--- src/rtl/riscv_ctrl_pkg.sv ---
// Shared encodings for the multicycle control unit: opcodes, ALU/branch/writeback
// codes and the sequencer state type.
package riscv_ctrl_pkg;

    localparam logic [6:0] OPC_LOAD   = 7'b0000011;
    localparam logic [6:0] OPC_STORE  = 7'b0100011;
    localparam logic [6:0] OPC_BRANCH = 7'b1100011;
    localparam logic [6:0] OPC_JAL    = 7'b1101111;
    localparam logic [6:0] OPC_JALR   = 7'b1100111;
    localparam logic [6:0] OPC_LUI    = 7'b0110111;
    localparam logic [6:0] OPC_AUIPC  = 7'b0010111;
    localparam logic [6:0] OPC_OP     = 7'b0110011;
    localparam logic [6:0] OPC_OP_IMM = 7'b0010011;

    typedef enum logic [3:0] {
        ALU_ADD   = 4'd0,
        ALU_SUB   = 4'd1,
        ALU_AND   = 4'd2,
        ALU_OR    = 4'd3,
        ALU_XOR   = 4'd4,
        ALU_SLL   = 4'd5,
        ALU_SRL   = 4'd6,
        ALU_SRA   = 4'd7,
        ALU_SLT   = 4'd8,
        ALU_SLTU  = 4'd9,
        ALU_PASSB = 4'd10
    } alu_op_e;

    localparam logic [2:0] BR_NEVER  = 3'd0;
    localparam logic [2:0] BR_EQ     = 3'd1;
    localparam logic [2:0] BR_NE     = 3'd2;
    localparam logic [2:0] BR_LT     = 3'd3;
    localparam logic [2:0] BR_GE     = 3'd4;
    localparam logic [2:0] BR_LTU    = 3'd5;
    localparam logic [2:0] BR_GEU    = 3'd6;
    localparam logic [2:0] BR_ALWAYS = 3'd7;

    localparam logic [1:0] M2R_ALU = 2'd0;
    localparam logic [1:0] M2R_MEM = 2'd1;
    localparam logic [1:0] M2R_PC4 = 2'd2;

    typedef enum logic [2:0] {
        ST_FETCH,
        ST_DECODE,
        ST_EXECUTE,
        ST_MEM,
        ST_WRITEBACK,
        ST_TRAP
    } state_e;

    // alt selects SUB over ADD and SRA over SRL (instr bit 30).
    function automatic alu_op_e alu_from_funct(input logic [2:0] funct3, input logic alt);
        alu_op_e op;
        op = ALU_ADD;
        case (funct3)
            3'b000: op = alt ? ALU_SUB : ALU_ADD;
            3'b001: op = ALU_SLL;
            3'b010: op = ALU_SLT;
            3'b011: op = ALU_SLTU;
            3'b100: op = ALU_XOR;
            3'b101: op = alt ? ALU_SRA : ALU_SRL;
            3'b110: op = ALU_OR;
            3'b111: op = ALU_AND;
            default: op = ALU_ADD;
        endcase
        return op;
    endfunction

endpackage

--- src/rtl/ctrl_decode.sv ---
// Combinational instruction decode: opcode/funct fields to ALU controls,
// branch condition, instruction class and legality.
module ctrl_decode
    import riscv_ctrl_pkg::*;
(
    input  logic [6:0] opcode,
    input  logic [2:0] funct3,
    input  logic [6:0] funct7,
    output logic [3:0] alu_op,
    output logic       alu_a_src,
    output logic       alu_b_src,
    output logic [2:0] branch_cond,
    output logic       legal,
    output logic       branch_ok,
    output logic       is_load,
    output logic       is_store,
    output logic       is_branch,
    output logic       is_jal
);

    // Only instr bit 30 carries meaning for the supported instruction set.
    logic unused_funct7;
    assign unused_funct7 = ^{funct7[6], funct7[4:0]};

    always_comb begin
        alu_op      = ALU_ADD;
        alu_a_src   = 1'b0;
        alu_b_src   = 1'b0;
        branch_cond = BR_NEVER;
        legal       = 1'b1;
        branch_ok   = 1'b0;
        is_load     = 1'b0;
        is_store    = 1'b0;
        is_branch   = 1'b0;
        is_jal      = 1'b0;
        case (opcode)
            OPC_OP:     alu_op = alu_from_funct(funct3, funct7[5]);
            OPC_OP_IMM: begin
                alu_b_src = 1'b1;
                alu_op    = alu_from_funct(funct3, (funct3 == 3'b101) && funct7[5]);
            end
            OPC_LOAD: begin
                alu_b_src = 1'b1;
                is_load   = 1'b1;
            end
            OPC_STORE: begin
                alu_b_src = 1'b1;
                is_store  = 1'b1;
            end
            OPC_LUI: begin
                alu_b_src = 1'b1;
                alu_op    = ALU_PASSB;
            end
            OPC_AUIPC: begin
                alu_a_src = 1'b1;
                alu_b_src = 1'b1;
            end
            OPC_JAL:    is_jal = 1'b1;
            OPC_BRANCH: begin
                is_branch = 1'b1;
                branch_ok = 1'b1;
                case (funct3)
                    3'b000:  branch_cond = BR_EQ;
                    3'b001:  branch_cond = BR_NE;
                    3'b100:  branch_cond = BR_LT;
                    3'b101:  branch_cond = BR_GE;
                    3'b110:  branch_cond = BR_LTU;
                    3'b111:  branch_cond = BR_GEU;
                    default: branch_ok   = 1'b0;
                endcase
            end
            OPC_JALR:   legal = 1'b0;
            default:    legal = 1'b0;
        endcase
    end

endmodule

--- src/rtl/multicycle_control_unit.sv ---
// Multi-cycle sequencer for the RV32 datapath: steps each instruction through
// its phases, stretches IO accesses, traps on illegal opcodes or IO timeout.
//
// state        | meaning
// ST_FETCH     | wait for run, latch instruction register
// ST_DECODE    | opcode legality check
// ST_EXECUTE   | ALU operation; branches resolve and retire here
// ST_MEM       | data access, held until IO completes or times out
// ST_WRITEBACK | register write and pc commit
// ST_TRAP      | halted until reset
module multicycle_control_unit
    import riscv_ctrl_pkg::*;
#(
    parameter int IO_TIMEOUT = 16,
    parameter int CNT_W      = 32
) (
    input  logic             clk,
    input  logic             reset,
    input  logic             run,
    input  logic [6:0]       opcode,
    input  logic [2:0]       funct3,
    input  logic [6:0]       funct7,
    input  logic             is_io,
    input  logic             io_ready,
    output logic             ir_write_en,
    output logic             pc_write_en,
    output logic [2:0]       branch_cond,
    output logic             data_read_en,
    output logic             data_write_en,
    output logic             reg_write_en,
    output logic [1:0]       mem_to_reg,
    output logic             alu_a_src,
    output logic             alu_b_src,
    output logic [3:0]       alu_op,
    output logic             halted,
    output logic [CNT_W-1:0] instr_count
);

    localparam int IO_W = $clog2(IO_TIMEOUT + 1);

    state_e          state;
    logic [IO_W-1:0] io_cnt;
    logic            armed;
    logic            mem_done;

    logic [3:0] dec_alu_op;
    logic       dec_a_src;
    logic       dec_b_src;
    logic [2:0] dec_branch_cond;
    logic       dec_legal;
    logic       dec_branch_ok;
    logic       dec_is_load;
    logic       dec_is_store;
    logic       dec_is_branch;
    logic       dec_is_jal;

    ctrl_decode u_decode (
        .opcode      (opcode),
        .funct3      (funct3),
        .funct7      (funct7),
        .alu_op      (dec_alu_op),
        .alu_a_src   (dec_a_src),
        .alu_b_src   (dec_b_src),
        .branch_cond (dec_branch_cond),
        .legal       (dec_legal),
        .branch_ok   (dec_branch_ok),
        .is_load     (dec_is_load),
        .is_store    (dec_is_store),
        .is_branch   (dec_is_branch),
        .is_jal      (dec_is_jal)
    );

    assign mem_done = !is_io || io_ready;

    // armed keeps every control quiet for the first cycle after reset release.
    always_ff @(posedge clk or posedge reset) begin
        if (reset) begin
            state       <= ST_FETCH;
            io_cnt      <= '0;
            instr_count <= '0;
            armed       <= 1'b0;
        end else begin
            armed <= 1'b1;
            if (pc_write_en)
                instr_count <= instr_count + 1'b1;
            case (state)
                ST_FETCH:
                    if (armed && run)
                        state <= ST_DECODE;
                ST_DECODE:
                    state <= dec_legal ? ST_EXECUTE : ST_TRAP;
                ST_EXECUTE: begin
                    io_cnt <= '0;
                    if (dec_is_branch)
                        state <= dec_branch_ok ? ST_FETCH : ST_TRAP;
                    else if (dec_is_load || dec_is_store)
                        state <= ST_MEM;
                    else
                        state <= ST_WRITEBACK;
                end
                ST_MEM:
                    if (mem_done)
                        state <= dec_is_store ? ST_FETCH : ST_WRITEBACK;
                    else if (io_cnt == IO_W'(IO_TIMEOUT - 1))
                        state <= ST_TRAP;
                    else
                        io_cnt <= io_cnt + 1'b1;
                ST_WRITEBACK:
                    state <= ST_FETCH;
                ST_TRAP:
                    state <= ST_TRAP;
                default:
                    state <= ST_FETCH;
            endcase
        end
    end

    always_comb begin
        ir_write_en   = 1'b0;
        pc_write_en   = 1'b0;
        branch_cond   = BR_NEVER;
        data_read_en  = 1'b0;
        data_write_en = 1'b0;
        reg_write_en  = 1'b0;
        mem_to_reg    = M2R_ALU;
        alu_a_src     = 1'b0;
        alu_b_src     = 1'b0;
        alu_op        = 4'd0;
        halted        = 1'b0;
        if (armed) begin
            case (state)
                ST_FETCH:
                    ir_write_en = run;
                ST_EXECUTE: begin
                    alu_op    = dec_alu_op;
                    alu_a_src = dec_a_src;
                    alu_b_src = dec_b_src;
                    if (dec_is_branch && dec_branch_ok) begin
                        branch_cond = dec_branch_cond;
                        pc_write_en = 1'b1;
                    end
                end
                ST_MEM: begin
                    alu_op        = dec_alu_op;
                    alu_a_src     = dec_a_src;
                    alu_b_src     = dec_b_src;
                    data_read_en  = dec_is_load;
                    data_write_en = dec_is_store;
                    pc_write_en   = dec_is_store && mem_done;
                end
                ST_WRITEBACK: begin
                    alu_op       = dec_alu_op;
                    alu_a_src    = dec_a_src;
                    alu_b_src    = dec_b_src;
                    reg_write_en = 1'b1;
                    pc_write_en  = 1'b1;
                    mem_to_reg   = dec_is_load ? M2R_MEM : (dec_is_jal ? M2R_PC4 : M2R_ALU);
                    branch_cond  = dec_is_jal ? BR_ALWAYS : BR_NEVER;
                end
                ST_TRAP:
                    halted = 1'b1;
                default: ;
            endcase
        end
    end

endmodule
--- config.mk ---
export PLATFORM = ihp-sg13g2
export DESIGN_NAME = multicycle_control_unit
export DESIGN_NICKNAME = d
export VERILOG_FILES = /design/src/rtl/riscv_ctrl_pkg.sv /design/src/rtl/ctrl_decode.sv /design/src/rtl/multicycle_control_unit.sv
export SDC_FILE = /design/constraint.sdc
export NUM_CORES = 1
export LEC_CHECK = 0
export BUFFER_PORTS_ARGS = -buffer_cell sg13g2_buf_2
export CORE_UTILIZATION = 48
export DETAILED_ROUTE_END_ITERATION = 10
export GPL_TIMING_DRIVEN = 0
export PLACE_DENSITY = 0.78
export SYNTH_ARGS = -nofsm -noshare
export SYNTH_HDL_FRONTEND = slang
export SYNTH_HIERARCHICAL = 1
export SYNTH_SLANG_ARGS = --single-unit
export TNS_END_PERCENT = 10
--- constraint.sdc ---
create_clock -name clk -period 1.63 [get_ports clk]
set_clock_uncertainty 0.1 [all_clocks]
set_input_delay 0.163 -clock clk [delete_from_list [all_inputs] [get_ports clk]]
set_output_delay 0.163 -clock clk [all_outputs]
set_load 0.03 [all_outputs]
# Yosys cells after proc, flatten, opt, wreduce, memory -nomap -nowiden
# Index checks and enable logic that the tools add are counted.
word_totals:
  elab_cells: 104
  regBits: 41
  in_bits: 22
classes:
  muxes: 57
  addsub: 2
  n_eq_ne: 25
  reduce_logical: 16
op_table:
  columns: ["operator", "n"]
  rows:
  - ["$pmux 4 s8", 2]
  - ["$mux 3", 12]
  - ["$add 32x1->32 const B", 1]
  - ["$mux 1", 29]
  - ["$eq 7x6->1 const B", 3]
  - ["$eq 3x3->1 const B", 6]
  - ["$pmux 3 s6", 1]
  - ["$pmux 3 s5", 1]
  - ["$eq 7x5->1 const B", 2]
  - ["$eq 7x7->1 const B", 2]
  - ["$eq 3x2->1 const B", 4]
  - ["$pmux 4 s3", 1]
  - ["$mux 5", 2]
  - ["$pmux 5 s2", 1]
  - ["$mux 2", 4]
  - ["$mux 4", 2]
  - ["$reduce_or 8->1", 1]
  - ["$eq 7x2->1 const B", 1]
  - ["$eq 3x1->1 const B", 2]
  - ["$logic_not 3->1", 2]
  - ["$ne 2x2->1 const B", 3]
  - ["$pmux 3 s2", 1]
  - ["$reduce_or 6->1", 1]
  - ["$add 5x1->5 const B", 1]
  - ["11 further kinds", 15]

# Logic depth before layout (Yosys ltp)
# Gate-level depths: netlist of run 1.
logic_depth:
  word_depth: 8
  depth_mapped: 12

# By module
# Netlist of run 1, hierarchy kept.
by_module_without_submodules:
  columns: ["mod", "area_per_inst_um2", "cells_per_inst", "n_inst", "seq_area_each_um2"]
  rows:
  - ["multicycle_control_unit", 3717.6, 209, 1, 2008.5]
  - ["ctrl_decode", 480.8, 48, 1, 0.0]

# Least setup slack after synthesis of run 1
# Ideal clock, no wire load.
synth_path:
  kind: "in2reg"
  from: "input port opcode[3]"
  to: "register instr_count[25]"
  path_stages: 10
  path_slack_ps: -176
  arrival_ps: 1580
  setup_time_ps: 126
  cell_sequence: "nand3b_1 buf_4 nor4_1 inv_1 nor3_2 a22oi_1 buf_4 nor4_2 nand4_1 xnor2_1"
synth_between:
  elab_cells_between_ends: 10
synth_lines:
  columns: ["item", "line_no", "source"]
  rows:
  - ["start, declared", "multicycle_control_unit.sv:20", "input logic [6:0] opcode,"]
  - ["$eq 7x6->1", "ctrl_decode.sv:36", "case (opcode)"]
  - ["$mux 1", "ctrl_decode.sv:36", null]
  - ["named net dec_is_store", "multicycle_control_unit.sv:53", "logic dec_is_store;"]
  - ["$logic_and 1x1->1", "multicycle_control_unit.sv:149", "pc_write_en = dec_is_store && mem_done;"]
  - ["$pmux 1 s3", "multicycle_control_unit.sv:131", "case (state)"]
  - ["$mux 1", "multicycle_control_unit.sv:130", "if (armed) begin"]
  - ["end signal, assigned", "multicycle_control_unit.sv:85", "instr_count <= instr_count + 1'b1;"]
  - ["end, declared", "multicycle_control_unit.sv:36", "output logic [CNT_W-1:0] instr_count"]
# The timed path passes the listed nets, and every way through them passes these cells.
# A chain may end at the register's enable or synchronous reset.

# Final worst setup path of run 1
layout_path:
  from: "input port opcode[3]"
  to: "register instr_count[4]"
layout_between:
  elab_chain_len: 6
  elab_cells_between_ends: 10
layout_rtl:
  columns: ["item", "line_no", "source"]
  rows:
  - ["$eq 7x7->1", "ctrl_decode.sv:36", null]
  - ["$mux 1", "ctrl_decode.sv:36", null]
  - ["named net dec_branch_ok", "multicycle_control_unit.sv:51", "logic dec_branch_ok;"]
  - ["$logic_and 1x1->1", "multicycle_control_unit.sv:138", "if (dec_is_branch && dec_branch_ok) begin"]
  - ["$mux 1", "multicycle_control_unit.sv:138", null]
  - ["$pmux 1 s3", "multicycle_control_unit.sv:131", null]
  - ["$mux 1", "multicycle_control_unit.sv:130", null]
# The timed path passes the listed nets, and every way through them passes these cells.

==> Flow_metrics.wiki, run 1 <==
{| class="wikitable"
! Metric !! Value
|-
| Result of the run || finished clean
|-
| Final Core Density || 0.627
|-
| Well-tap cell count || 0
|-
| Worst path required time || 1.63 ns
|-
| Portion of the clock cycle consumed by the worst path in the final layout || 0.978
|-
| Crit path max fanout || 5
|-
| Max-fanout violation count || 0
|-
| Total via count after detailed routing || 2082
|-
| Vias in the first global route || 2073
|-
| Antenna Violating Nets Remaining || 0
|-
| Syn Nets || 279
|-
| Leak || 0.225 uW
|-
| Most common cell after layout, fill and taps aside || sg13g2_buf_2
|-
| Fill cell total of the finished layout || 445
|-
| Metal2 layer wirelength in the final routing || 4.67 mm
|-
| Rows || 24
|-
| Crit start category || primary input
|-
| Number of storage elements in the synthesis netlist || 41
|-
| Synth Instances || 257
|-
| Metal3 WL post-DR || 3.23 mm
|-
| Setup violators final || 0
|-
| Maximum number of buffers from clock root to sink || 2
|-
| DRT Pass-1 Iters || 4
|-
| Type of the worst setup path || primary input to flip-flop
|-
| Sequential group share of total power || 0.648
|-
| Post-Synthesis Cell Area || 4200 um2
|-
| Commonest cells after routing, fill and taps aside || sg13g2_buf_2 (63), sg13g2_dfrbpq_1 (41), sg13g2_xnor2_1 (28), sg13g2_buf_1 (28), sg13g2_inv_1 (26)
|-
| Number of port buffers || 62
|-
| Net load switching power || 545 uW
|-
| Number of antenna violations at the first check in global routing || 0
|-
| Average wire per cell in the routed design || 22.0 um
|-
| TritonCTS Buffers || 9
|-
| Clock share of power || 0.177
|-
| Worst-margin pin slew || 0.264 ns
|-
| Die footprint || 16500 um2
|-
| Worst EP arrival || 1.60 ns
|-
| Last weighted congestion value of the routability-driven placer || 0.524
|-
| Final Instance Area || 5300 um2
|-
| Starting DRC count in detailed routing || 169
|-
| TritonCTS clock tree || done
|-
| Total routing usage reported by global routing || 0.0675
|-
| Share of final-layout standard cells stronger than drive strength 1 || 0.266
|-
| Die height || 129 um
|-
| Worst slew margin relative to its limit || 0.895
|-
| Top Ports || 71
|-
| Die X-Extent || 129 um
|-
| Vias per std cell || 5.70
|-
| DRT Wirelength || 8.05 mm
|-
| Combinational power share || 0.175
|-
| Cell at the root of the clock tree || sg13g2_buf_4
|-
| Number of clock sinks || 41
|-
| Hold path startpoint || run
|-
| Highest achievable clock rate || 627 MHz
|-
| Final max-slew violation count || 0
|-
| Min Hold Slack || 0.126 ns
|-
| Yosys top cell area share || 0.478
|-
| Net Sw Frac || 0.223
|-
| Final hold violation count || 0
|-
| GR Overflow Total || 0
|-
| Mean instance size in the synthesized netlist || 16.3 um2
|-
| Sum of negative setup slack || 0 ns
|-
| Layout area overhead || 26.2%
|-
| ANT cells || 0
|-
| Worst hold path depth || 3
|-
| Clock Latency Late Sink || 0.22 ns
|-
| Source of the critical timing path || opcode[3]
|-
| Worst r2r src || instr_count[19]$_DFFE_PP0P_
|-
| Path category of the worst min-delay check || primary input to flip-flop
|-
| Max-Cap Viols || 0
|-
| Metal4 layer wire length in the routed design || 147 um
|-
| Core area || 8450 um2
|-
| Post-cts hold buffer count || 0
|-
| R2r worst-path depth || 6
|-
| # DRC || 0
|-
| Reg-to-reg critical path endpoint || instr_count[31]$_DFFE_PP0P_
|-
| Number of H-tree levels || 3
|-
| Starting density of the core || 0.497
|-
| Library cell occupying the most area in the post-synthesis netlist || sg13g2_dfrbpq_1
|-
| CTS clk-pin slew, worst paths || 0.04 ns
|-
| Hold Crit Endpoint || state[2]$_DFFE_PP0P_
|-
| Total power per unit cell area || 461 nW/um2
|-
| Setup repair after global routing missed its margin || true
|-
| First-pass GRT wire length || 12.6 mm
|-
| Max VDD drop || 0.0118 V
|-
| Final HPWL DP || 6.23 mm
|-
| NumNets Final || 382
|-
| Post-synthesis sequential area ratio || 0.478
|-
| Critical Path Sink Type || flip-flop
|-
| Slack of the worst reg-to-reg path || 0.11 ns
|-
| Placed Area || 4870 um2
|-
| Top cells by area in the synthesized netlist || sg13g2_dfrbpq_1 (48%), sg13g2_xnor2_1 (9.7%), sg13g2_and2_1 (3.7%)
|-
| Pin count of the biggest net entering global routing || 9
|-
| Unique masters post-synth || 30
|-
| Shortest period the worst path allows || 1.59 ns
|-
| Power Internal || 1900 uW
|-
| Number of warnings issued by yosys || 4
|}
==> timing repair <==
| item | 4_1_cts | 5_1_grt |
|---|---|---|
| pin swaps | 7 | 12 |
| endpoints found under the setup margin | 32 | 28 |
| gates cloned | 0 | 0 |
| resized for setup | 6 | 13 |
| setup buffers | 7 | 11 |
==> through the flow <==
step	worst slack [ns]	std cells	power, uW
2_1_floorplan	-0.0547	257	1850
3_3_place_gp	-0.276	319	1980
6_report	0.0361	365	2440
4_1_cts	0.000812	354	2440
5_1_grt	-0.0694	365	2540
3_5_place_dp	-0.573	331	2000
==> cell type report <==
class	instances	area, um2	area share
multi-input combinational	190	2070	0.390
sequential	41	2010	0.379
clock buffer	9	131	0.0247
timing repair buffer	92	882	0.166
clock inverter	7	38.1	0.00719
tie	1	7.26	0.00137
inverter	19	103	0.0195
buffer	6	61.7	0.0116
==> critical path, cell delays in order <==
cell and delay, ns:
sg13g2_buf_16 0.06, sg13g2_nand3b_1 0.11, sg13g2_buf_4 0.10, sg13g2_buf_8 0.08, sg13g2_or3_2 0.17, sg13g2_nor2_2 0.07, sg13g2_nand2_2 0.07, sg13g2_o21ai_1 0.12
sg13g2_a22oi_1 0.08, sg13g2_buf_4 0.11, sg13g2_buf_1 0.08, sg13g2_nor3_2 0.12, sg13g2_buf_2 0.12, sg13g2_nand2_2 0.05, sg13g2_xnor2_1 0.09
==> kinds of logic after synthesis <==
logic type | share of synthesized area
xor gates and xnor gates | 0.121
DFF | 0.478
other | 0.00173
AOI/OAI and AO/OA | 0.0730
buffers and inverters | 0.0393
and+or+nand+nor | 0.287
==> power groups by stage <==
| stage | combinational (uW) | clock, uW | sequential [uW] |
|---|---|---|---|
| floorplan | 225 | 0 | 1630 |
| global placement | 381 | 0 | 1590 |
| detailed placement | 403 | 0 | 1600 |
| CTS | 418 | 446 | 1580 |
| global route | 468 | 481 | 1590 |
| finish | 426 | 433 | 1580 |
==> Yosys cell counts, drive strengths merged <==
master  count
o21ai       8
xnor2      28
and2       17
a21oi       8
nand2      16
nor2b      13
tiehi       1
nor2       16
nor3       11
dfrbpq     41
nand2b      6
nor4        8
or3         2
a21o        7
nand3      15
or2         4
a22oi       4
nand3b      3
and3        5
xor2        7
a221oi      2
buf         6
nand4      10
inv        19
==> registers in the layout, summed over array words and instances, names as in the netlist <==
| signal | flops |
|---|---|
| armed | 1 |
| instr_count | 32 |
| io_cnt | 5 |
| state | 3 |
==> layer usage <==
layer,global-route usage,share of wire
Metal5,0,0
Metal4,0,0.018
Metal3,0.0963,0.40
Metal2,0.184,0.58
==> worst max-delay path by stage <==
stage | endpoint | slack (ns) | depth (start not counted)
after global routing | instr_count[21]$_DFFE_PP0P_ | -0.07 | 15
after detailed placement | instr_count[27]$_DFFE_PP0P_ | -0.57 | 15
after global placement | instr_count[18]$_DFFE_PP0P_ | -0.28 | 13
after floorplan | instr_count[25]$_DFFE_PP0P_ | -0.05 | 10
after CTS | instr_count[27]$_DFFE_PP0P_ | 0.0008 | 15
final | instr_count[4]$_DFFE_PP0P_ | 0.04 | 15
(Power assumes the default switching activity.)
==> run 2: changes to the inputs <==
ABC_AREA = 1   (was not set)
CORE_ASPECT_RATIO = 1.5   (was not set)
PLACE_DENSITY = not set   (was 0.78)
PLACE_DENSITY_LB_ADDON = 0.3   (was not set)
==> run 2 against run 1 <==
  * Clock power rose by 4%
  * Critical path type unchanged
  * Via count is 0.86% higher
  * First-iteration DRC count down 34%
  * Global-route usage increased by 0.21 points
  * Routed wire length rose by 0.77%
  * Sequential power barely moved
  * Sequential share of layout area up 0.88 points
  * Synthesized cell count is 12% higher
  * Final cell count up 8.2%
  * Sequential cell count unchanged
  * Power decreased by 1.9%
  * Combinational power down 12%
==> Flow_metrics.wiki, run 2 <==
{| class="wikitable"
! Metric !! Value
|-
| Result of the run || finished clean
|-
| Top flop regs || instr_count (32), io_cnt (5), state (3)
|-
| Fill cell total of the finished layout || 479 (+7.6%)
|-
| R2r worst-path depth || 10 (+4)
|-
| Final Core Density || 0.623 (-0.00428)
|-
| DRT Pass-1 Iters || 4 (unchanged)
|-
| Rows || 29 (+21%)
|-
| Crit start category || primary input
|-
| Crit path max fanout || 5 (unchanged)
|-
| Portion of the clock cycle consumed by the worst path in the final layout || 0.950 (-0.0277)
|-
| Post-route non-filler standard cell count || 395 (+8.2%)
|-
| Cell at the root of the clock tree || sg13g2_buf_4
|-
| Most common cell after layout, fill and taps aside || sg13g2_buf_2
|-
| Average wire per cell in the routed design || 20.5 um (-6.9%)
|-
| Setup violators final || 0 (unchanged)
|-
| Slowest stage cell on the critical path || sg13g2_nand4_1
|-
| Number of flip-flops in the largest register || 32 (unchanged)
|-
| DRT Wirelength || 8.11 mm (+0.77%)
|-
| Final worst setup slack || 0.0813 ns (+0.0452 ns)
|-
| Post-cts hold buffer count || 0 (unchanged)
|-
| Library cell occupying the most area in the post-synthesis netlist || sg13g2_dfrbpq_1
|-
| Pin count of the biggest net entering global routing || 9 (unchanged)
|-
| Number of clock sinks || 41 (unchanged)
|-
| First-pass GRT wire length || 12.7 mm (+0.74%)
|-
| TritonCTS clock tree || done
|-
| Number of antenna violations at the first check in global routing || 0 (unchanged)
|-
| Critical Path Sink Type || flip-flop
|-
| # DRC || 0 (unchanged)
|-
| Metal2 layer wirelength in the final routing || 4.70 mm (+0.56%)
|-
| Total via count after detailed routing || 2100 (+0.86%)
|-
| Max-fanout violation count || 0 (unchanged)
|-
| Number of H-tree levels || 3 (unchanged)
|-
| Most Frequent Cell on Critical Path || sg13g2_nor2_2
|-
| Vias in the first global route || 2053 (-0.96%)
|-
| Metal3 WL post-DR || 3.15 mm (-2.3%)
|-
| Worst slew margin relative to its limit || 0.899 (+0.00455)
|-
| Share of final-layout standard cells stronger than drive strength 1 || 0.258 (-0.00753)
|-
| Post-synth top flop || sg13g2_dfrbpq_1
|-
| Worst EP arrival || 1.56 ns (-0.04 ns)
|-
| Unique masters post-synth || 24 (-20%)
|-
| Number of storage elements in the synthesis netlist || 41 (unchanged)
|-
| Max-Cap Viols || 0 (unchanged)
|-
| Type of the worst setup path || primary input to flip-flop
|-
| Path category of the worst min-delay check || primary input to flip-flop
|-
| Max VDD drop || 0.00338 V (-71%)
|-
| Sum of internal, switching and leakage power || 2390 uW (-1.9%)
|-
| Syn Nets || 311 (+11%)
|-
| Final hold violation count || 0 (unchanged)
|-
| Last weighted congestion value of the routability-driven placer || 0.531 (+1.5%)
|-
| Post-Synthesis Cell Area || 4170 um2 (-0.69%)
|-
| Layout area overhead || 24.2%
|-
| Placed Cells incl. Taps || 361 (+9.1%)
|-
| Area occupied by multi-input gates || 1910 um2 (-7.7%)
|-
| Final max-slew violation count || 0 (unchanged)
|-
| Metal4 layer wire length in the routed design || 257 um (+75%)
|-
| Most used standard cell by instance count after synthesis || sg13g2_inv_1
|-
| Sum of negative setup slack || 0 ns (unchanged)
|-
| Top Ports || 71 (unchanged)
|-
| Leak || 0.216 uW (-4.4%)
|-
| Antenna Violating Nets Remaining || 0 (unchanged)
|-
| Highest achievable clock rate || 646 MHz (+2.9%)
|-
| FF+latch area || 2010 um2 (unchanged)
|-
| Starting DRC count in detailed routing || 111 (-34%)
|-
| NumNets Final || 412 (+7.9%)
|-
| Worst-margin pin slew || 0.253 ns (-0.0114 ns)
|-
| CTS clk-pin slew, worst paths || 0.05 ns (about the same)
|-
| Commonest cells post-synth || sg13g2_inv_1 (43), sg13g2_dfrbpq_1 (41), sg13g2_nand2_1 (37)
|-
| Largest incremental delay on the critical path || 0.15 ns (-0.02 ns)
|-
| Die X-Extent || 111 um (-14%)
|-
| Shortest period the worst path allows || 1.55 ns (-0.0452 ns)
|-
| Cells along the critical path || buf_2 > inv_2 > nor2_2 > nand3_1 > nor2b_1 > nand2_2 > nor2_2 > nand2_2 > nand2_2 > nor2_2 > nor2_2 > nand4_1 > buf_2 > o21ai_1 > nor2b_1
|-
| Total routing usage reported by global routing || 0.0695 (+0.00208)
|-
| Number of port buffers || 64 (+3.2%)
|-
| Number of warnings issued by yosys || 4 (unchanged)
|-
| Synth Instances || 289 (+12%)
|-
| Top reg by flops || instr_count
|-
| ANT cells || 0 (unchanged)
|-
| Post-synthesis sequential area ratio || 0.482 (+0.00332)
|-
| Commonest cells after routing, fill and taps aside || sg13g2_buf_2 (65), sg13g2_inv_1 (49), sg13g2_dfrbpq_1 (41)
|-
| Clock Latency Late Sink || 0.23 ns (about the same)
|-
| Die height || 149 um (+16%)
|-
| Die footprint || 16600 um2 (+0.31%)
|-
| Worst setup timing slack at the placement stage || -0.450 ns (+0.122 ns)
|-
| CP Buf/Inv Count || 3 (-3)
|-
| Worst hold path depth || 3 (unchanged)
|-
| Vias per std cell || 5.32 (-6.8%)
|-
| Maximum number of buffers from clock root to sink || 2 (unchanged)
|-
| Top cells by area in the synthesized netlist || sg13g2_dfrbpq_1 (48%), sg13g2_nand2_1 (6.4%), sg13g2_inv_1 (5.6%)
|-
| TritonCTS Buffers || 9 (unchanged)
|-
| GR Overflow Total || 0 (unchanged)
|-
| Starting density of the core || 0.502 (+0.00453)
|-
| Depth of the critical timing path with buffers and inverters included || 15 (unchanged)
|-
| Well-tap cell count || 0 (unchanged)
|-
| Final HPWL DP || 6.20 mm (-0.55%)
|-
| Yosys top cell area share || 0.482 (+0.00332)
|-
| Total power per unit cell area || 462 nW/um2 (+0.42%)
|-
| Critical path's top delay family || simple AND/OR/NAND/NOR gates
|-
| Setup repair after global routing missed its margin || true
|-
| Core area || 8310 um2 (-1.6%)
|-
| Worst path required time || 1.64 ns (about the same)
|-
| Mean instance size in the synthesized netlist || 14.4 um2 (-12%)
|}
run 2: cell count changes after synthesis, sizes merged, moves of 8 or more:
cell and delta:
xnor2 -12, and2 -17, nor2b +8, a21oi +12, nor2 +21, nand2 +25, inv +29
run 2: repair_timing:
item / CTS / global route
pin swaps: 7 / 10
setup buffers: 15 / 5
setup endpoints to repair: 16 / 23
gates resized for setup: 1 / 12
run 2: logic make-up (layout without fill, tap and decap cells):
family | after synthesis | after routing | share of synthesized area
flip-flops | 41 | 41 | 0.482
other | 1 | 1 | 0.00174
AO/OA/AOI/OAI | 34 | 34 | 0.0748
XOR/XNOR | 23 | 23 | 0.0801
AND/OR/NAND/NOR | 142 | 142 | 0.294
buffers and inverters | 48 | 154 | 0.0675
run 2: metal layers:
layer	part of all wire	vias up	GRT usage
Metal3	0.39	46	0.0937
Metal2	0.58	900	0.197
Metal5	0	-	0
Metal1	-	1154	-
Metal4	0.032	0	0.00117
run 2: final timing paths:
| check | startpoint | to | slack (ns) |
|---|---|---|---|
| setup / recovery | opcode[5] | instr_count[30]$_DFFE_PP0P_ | 0.08 |
| hold / removal | run | state[0]$_DFFE_PP0P_ | 0.08 |
| setup reg to reg | state[1]$_DFFE_PP0P_ | instr_count[30]$_DFFE_PP0P_ | 0.10 |
| hold reg to reg | io_cnt[4]$_DFFE_PP0P_ | io_cnt[4]$_DFFE_PP0P_ | 0.19 |
| max in group asynchronous | reset | instr_count[12]$_DFFE_PP0P_ | 0.70 |
| min in group asynchronous | reset | state[2]$_DFFE_PP0P_ | 0.18 |
run 2: cell type report:
cell class	count	share of cell area
Timing Repair Buffer	90	0.155
Multi-Input combinational cell	199	0.368
Clock buffer	9	0.0252
Sequential cell	41	0.388
Inverter	48	0.0547
Clock inverter	7	0.00736
Tie cell	1	0.00140
run 2: per-stage QoR:
stage | hold slack [ns] | instance area (um2)
2_1_floorplan | 0.158 | 4170
3_3_place_gp | 0.171 | 4750
3_5_place_dp | 0.179 | 4810
4_1_cts | 0.0775 | 5080
5_1_grt | 0.0664 | 5180
6_report | 0.0830 | 5180
run 2: report_power, final:
part	internal, uW	switching [uW]	total (uW)
clock network	216	236	452
registers	1490	82.0	1570
logic	142	232	375
run 2: worst register-to-register path, stage by stage, from the launching register on:
cell             delay, ns
sg13g2_dfrbpq_1       0.23
sg13g2_inv_4          0.05
sg13g2_nor3_2         0.20
sg13g2_nand2_2        0.11
sg13g2_nand2_2        0.05
sg13g2_nor2_2         0.08
sg13g2_nor2_2         0.10
sg13g2_nand4_1        0.15
sg13g2_buf_2          0.13
sg13g2_o21ai_1        0.11
sg13g2_nor2b_1        0.12
==> run 3: changes to the inputs <==
--- a/config.mk
+++ b/config.mk
@@ -11,2 +11,3 @@
 export CORE_UTILIZATION = 48
+export CTS_BUF_LIST = sg13g2_buf_16
 export DETAILED_ROUTE_END_ITERATION = 10
@@ -16,3 +17,2 @@
 export SYNTH_HDL_FRONTEND = slang
-export SYNTH_HIERARCHICAL = 1
 export SYNTH_SLANG_ARGS = --single-unit
--- a/constraint.sdc
+++ b/constraint.sdc
@@ -4,2 +4,2 @@
 set_output_delay 0.163 -clock clk [all_outputs]
-set_load 0.03 [all_outputs]
+set_load 0.01 [all_outputs]
==> run 3 against run 2 <==
  * Sequential cell count unchanged
  * Via count decreased by 1.3%
  * Design area increased by 3.4%
  * Largest cell class unchanged
  * Highest routed layer unchanged
  * Clock power increased to 2.5 times the previous value
==> Flow_metrics.wiki, run 3 <==
{| class="wikitable"
! Metric !! Value
|-
| Result of the run || finished clean
|-
| ANT cells || 0 (unchanged)
|-
| Highest achievable clock rate || 648 MHz (+0.40%)
|-
| Most used standard cell by instance count after synthesis || sg13g2_nand2_1
|-
| Die footprint || 16500 um2 (-0.41%)
|-
| Top flop regs || instr_count (32), io_cnt (5), state (3)
|-
| Total via count after detailed routing || 2072 (-1.3%)
|-
| Slowest stage cell on the critical path || sg13g2_dfrbpq_1
|-
| Commonest cells after routing, fill and taps aside || sg13g2_buf_2 (64), sg13g2_inv_1 (49), sg13g2_nand2_1 (46)
|-
| Yosys top cell area share || 0.484 (+0.00273)
|-
| DRT Wirelength || 7.71 mm (-4.9%)
|-
| Sum of internal, switching and leakage power || 3040 uW (+27%)
|-
| Worst path required time || 1.37 ns (-0.27 ns)
|-
| Max-fanout violation count || 0 (unchanged)
|-
| Syn Nets || 310 (-0.32%)
|-
| Worst slew margin relative to its limit || 0.838 (-0.0612)
|-
| Total routing usage reported by global routing || 0.0680 (-0.00153)
|-
| Type of the worst setup path || flip-flop to output pin
|-
| Clock Latency Late Sink || 0.16 ns (-0.07 ns)
|-
| Vias per std cell || 5.40 (+1.5%)
|-
| Metal4 layer wire length in the routed design || 80 um (-69%)
|-
| Top Ports || 71 (unchanged)
|-
| # DRC || 0 (unchanged)
|-
| Xor/xnor share of the synthesized area || 0.0665 (-0.0136)
|-
| Share of final-layout standard cells stronger than drive strength 1 || 0.273 (+0.0152)
|-
| Number of flip-flops in the largest register || 32 (unchanged)
|-
| Most common cell after layout, fill and taps aside || sg13g2_buf_2
|-
| Shortest period the worst path allows || 1.54 ns (-0.00625 ns)
|-
| Rows || 29 (unchanged)
|-
| TritonCTS clock tree || done
|-
| Library cell occupying the most area in the post-synthesis netlist || sg13g2_dfrbpq_1
|-
| Portion of the clock cycle consumed by the worst path in the final layout || 0.946 (-0.00383)
|-
| Vias in the first global route || 2115 (+3.0%)
|-
| Die X-Extent || 111 um (-0.20%)
|-
| Worst setup timing slack at the placement stage || -0.201 ns (+0.250 ns)
|-
| Final max-slew violation count || 0 (unchanged)
|-
| Mean instance size in the synthesized netlist || 14.4 um2 (-0.22%)
|-
| Synth Instances || 288 (-0.35%)
|-
| Post-synth top flop || sg13g2_dfrbpq_1
|-
| Die height || 149 um (-0.21%)
|-
| Worst EP arrival || 1.28 ns (-0.28 ns)
|-
| Final hold violation count || 0 (unchanged)
|-
| Unique masters post-synth || 25 (+4.2%)
|-
| Crit path max fanout || 5 (unchanged)
|-
| Number of storage elements in the synthesis netlist || 41 (unchanged)
|-
| Starting density of the core || 0.502 (about the same)
|-
| Sum of negative setup slack || 0 ns (unchanged)
|-
| Final worst setup slack || 0.0875 ns (+0.00625 ns)
|-
| Metal2 layer wirelength in the final routing || 4.34 mm (-7.6%)
|-
| Final HPWL DP || 6.23 mm (+0.59%)
|-
| Maximum number of buffers from clock root to sink || 2 (unchanged)
|-
| Core area || 8260 um2 (-0.63%)
|-
| Commonest cells post-synth || sg13g2_nand2_1 (48), sg13g2_inv_1 (43), sg13g2_dfrbpq_1 (41)
|-
| First-pass GRT wire length || 12.6 mm (-0.96%)
|-
| Final Core Density || 0.648 (+0.0251)
|-
| Worst-margin pin slew || 0.407 ns (+0.154 ns)
|-
| CTS clk-pin slew, worst paths || 0.02 ns (-0.03 ns)
|-
| GR Overflow Total || 0 (unchanged)
|-
| DRT Pass-1 Iters || 5 (+1)
|-
| Cell at the root of the clock tree || sg13g2_buf_16
|-
| Setup violators final || 0 (unchanged)
|-
| Average wire per cell in the routed design || 20.1 um (-2.1%)
|-
| Post-Synthesis Cell Area || 4150 um2 (-0.57%)
|-
| Top reg by flops || instr_count
|-
| Layout area overhead || 29.1%
|-
| Mux cell area share after synthesis || 0 (unchanged)
|-
| Main combinational cell family by area after synthesis || simple AND/OR/NAND/NOR gates
|-
| Top cells by area in the synthesized netlist || sg13g2_dfrbpq_1 (48%), sg13g2_nand2_1 (8.4%), sg13g2_inv_1 (5.6%)
|-
| Setup repair after global routing missed its margin || true
|-
| Number of H-tree levels || 3 (unchanged)
|-
| Post-cts hold buffer count || 0 (unchanged)
|-
| Post-synthesis sequential area ratio || 0.484 (+0.00273)
|-
| Number of port buffers || 64 (unchanged)
|-
| Leak || 0.216 uW (+0.32%)
|-
| Cells along the critical path || inv_2 > nor4_2 > a21oi_1 > inv_1 > nand3b_1 > nor3_1 > buf_2
|-
| Critical Path Sink Type || output pin
|-
| Largest incremental delay on the critical path || 0.24 ns (+0.09 ns)
|-
| Path category of the worst min-delay check || primary input to flip-flop
|-
| Area fraction in and, or, nand and nor cells after synthesis || 0.323 (+0.0288)
|-
| Last weighted congestion value of the routability-driven placer || 0.497 (-6.6%)
|-
| Starting DRC count in detailed routing || 100 (-9.9%)
|-
| Post-synthesis compound-gate area fraction || 0.0547 (-0.0201)
|-
| NumNets Final || 401 (-2.7%)
|-
| Fill cell total of the finished layout || 426 (-11%)
|-
| Number of antenna violations at the first check in global routing || 0 (unchanged)
|-
| TritonCTS Buffers || 9 (unchanged)
|-
| Number of clock sinks || 41 (unchanged)
|-
| Antenna Violating Nets Remaining || 0 (unchanged)
|-
| Well-tap cell count || 0 (unchanged)
|-
| Number of warnings issued by yosys || 1 (-3)
|-
| Total power per unit cell area || 568 nW/um2 (+23%)
|-
| Max VDD drop || 0.00703 V (+110%)
|-
| Crit start category || flip-flop
|-
| Metal3 WL post-DR || 3.30 mm (+4.5%)
|-
| Pin count of the biggest net entering global routing || 9 (unchanged)
|-
| Max-Cap Viols || 0 (unchanged)
|}
==> run 3: cell count changes after synthesis, sizes merged, moves of 6 or more <==
cell	before	now
a21oi	20	14
nand2	41	52
nor2	37	30
nor2b	21	14
nor3	13	20
==> run 3: worst paths after layout <==
check,startpoint,to,slack [ns],cells after the start
max in group asynchronous,reset,instr_count[2]$_DFFE_PP0P_,0.79,4
worst max register to register,state[1]$_DFFE_PP0P_,instr_count[22]$_DFFE_PP0P_,0.13,12
worst min register to register,io_cnt[4]$_DFFE_PP0P_,io_cnt[4]$_DFFE_PP0P_,0.18,1
worst max-delay path,state[2]$_DFFE_PP0P_,alu_op[0],0.09,7
min in group asynchronous,reset,instr_count[29]$_DFFE_PP0P_,0.33,3
worst min-delay path,run,state[0]$_DFFE_PP0P_,0.16,3
==> run 3: area by class of cell <==
cell class	count	area, um2	share of cell area
flip-flops and latches	41	2010	0.376
tie cells	1	7.26	0.00136
inverters	48	276	0.0515
plain buffers	1	14.5	0.00271
multi-input cells	197	1870	0.349
repair buffers	80	728	0.136
clock buffers	9	408	0.0763
clock inverters	7	38.1	0.00712
==> run 3: kinds of logic (layout without fill, tap and decap cells) <==
logic type	after synthesis	count (layout)
AOI/OAI and AO/OA	25	25
xor gates and xnor gates	19	19
buffers and inverters	49	145
DFF	41	41
other	1	1
and+or+nand+nor	153	153
==> run 3: critical path: cells and delay by family, from the launching register on <==
family / cells / cell delay [ns]
AOI/OAI and AO/OA: 1 / 0.10
buffers and inverters: 3 / 0.26
DFF: 1 / 0.24
and+or+nand+nor: 3 / 0.52
==> run 3: per-stage QoR <==
step,instance area (um2),hold slack (ns),std cells
final,5350,0.159,384
after global routing,5350,0.170,384
after CTS,5260,0.152,379
after detailed placement,4780,0.169,359
after global placement,4730,0.171,352
after floorplan,4150,0.158,288
==> run 3: power breakdown <==
part           total (uW)  internal, uW  switching (uW)
clock                1130           814             318
sequential           1580          1510            69.0
combinational         333           143             190
==> run 3: timing repair <==
action | 4_1_cts | 5_1_grt
setup buffers | 4 | 5
pin swaps | 4 | 5
endpoints found under the setup margin | 7 | 25
gates resized for setup | 2 | 8
==> run 3: metal layers <==
layer   vias up  track usage  share of wire
Metal1     1144            -              -
Metal5        -            0              0
Metal3       18       0.0951           0.43
Metal2      910        0.189           0.56
Metal4        0     0.000884          0.010
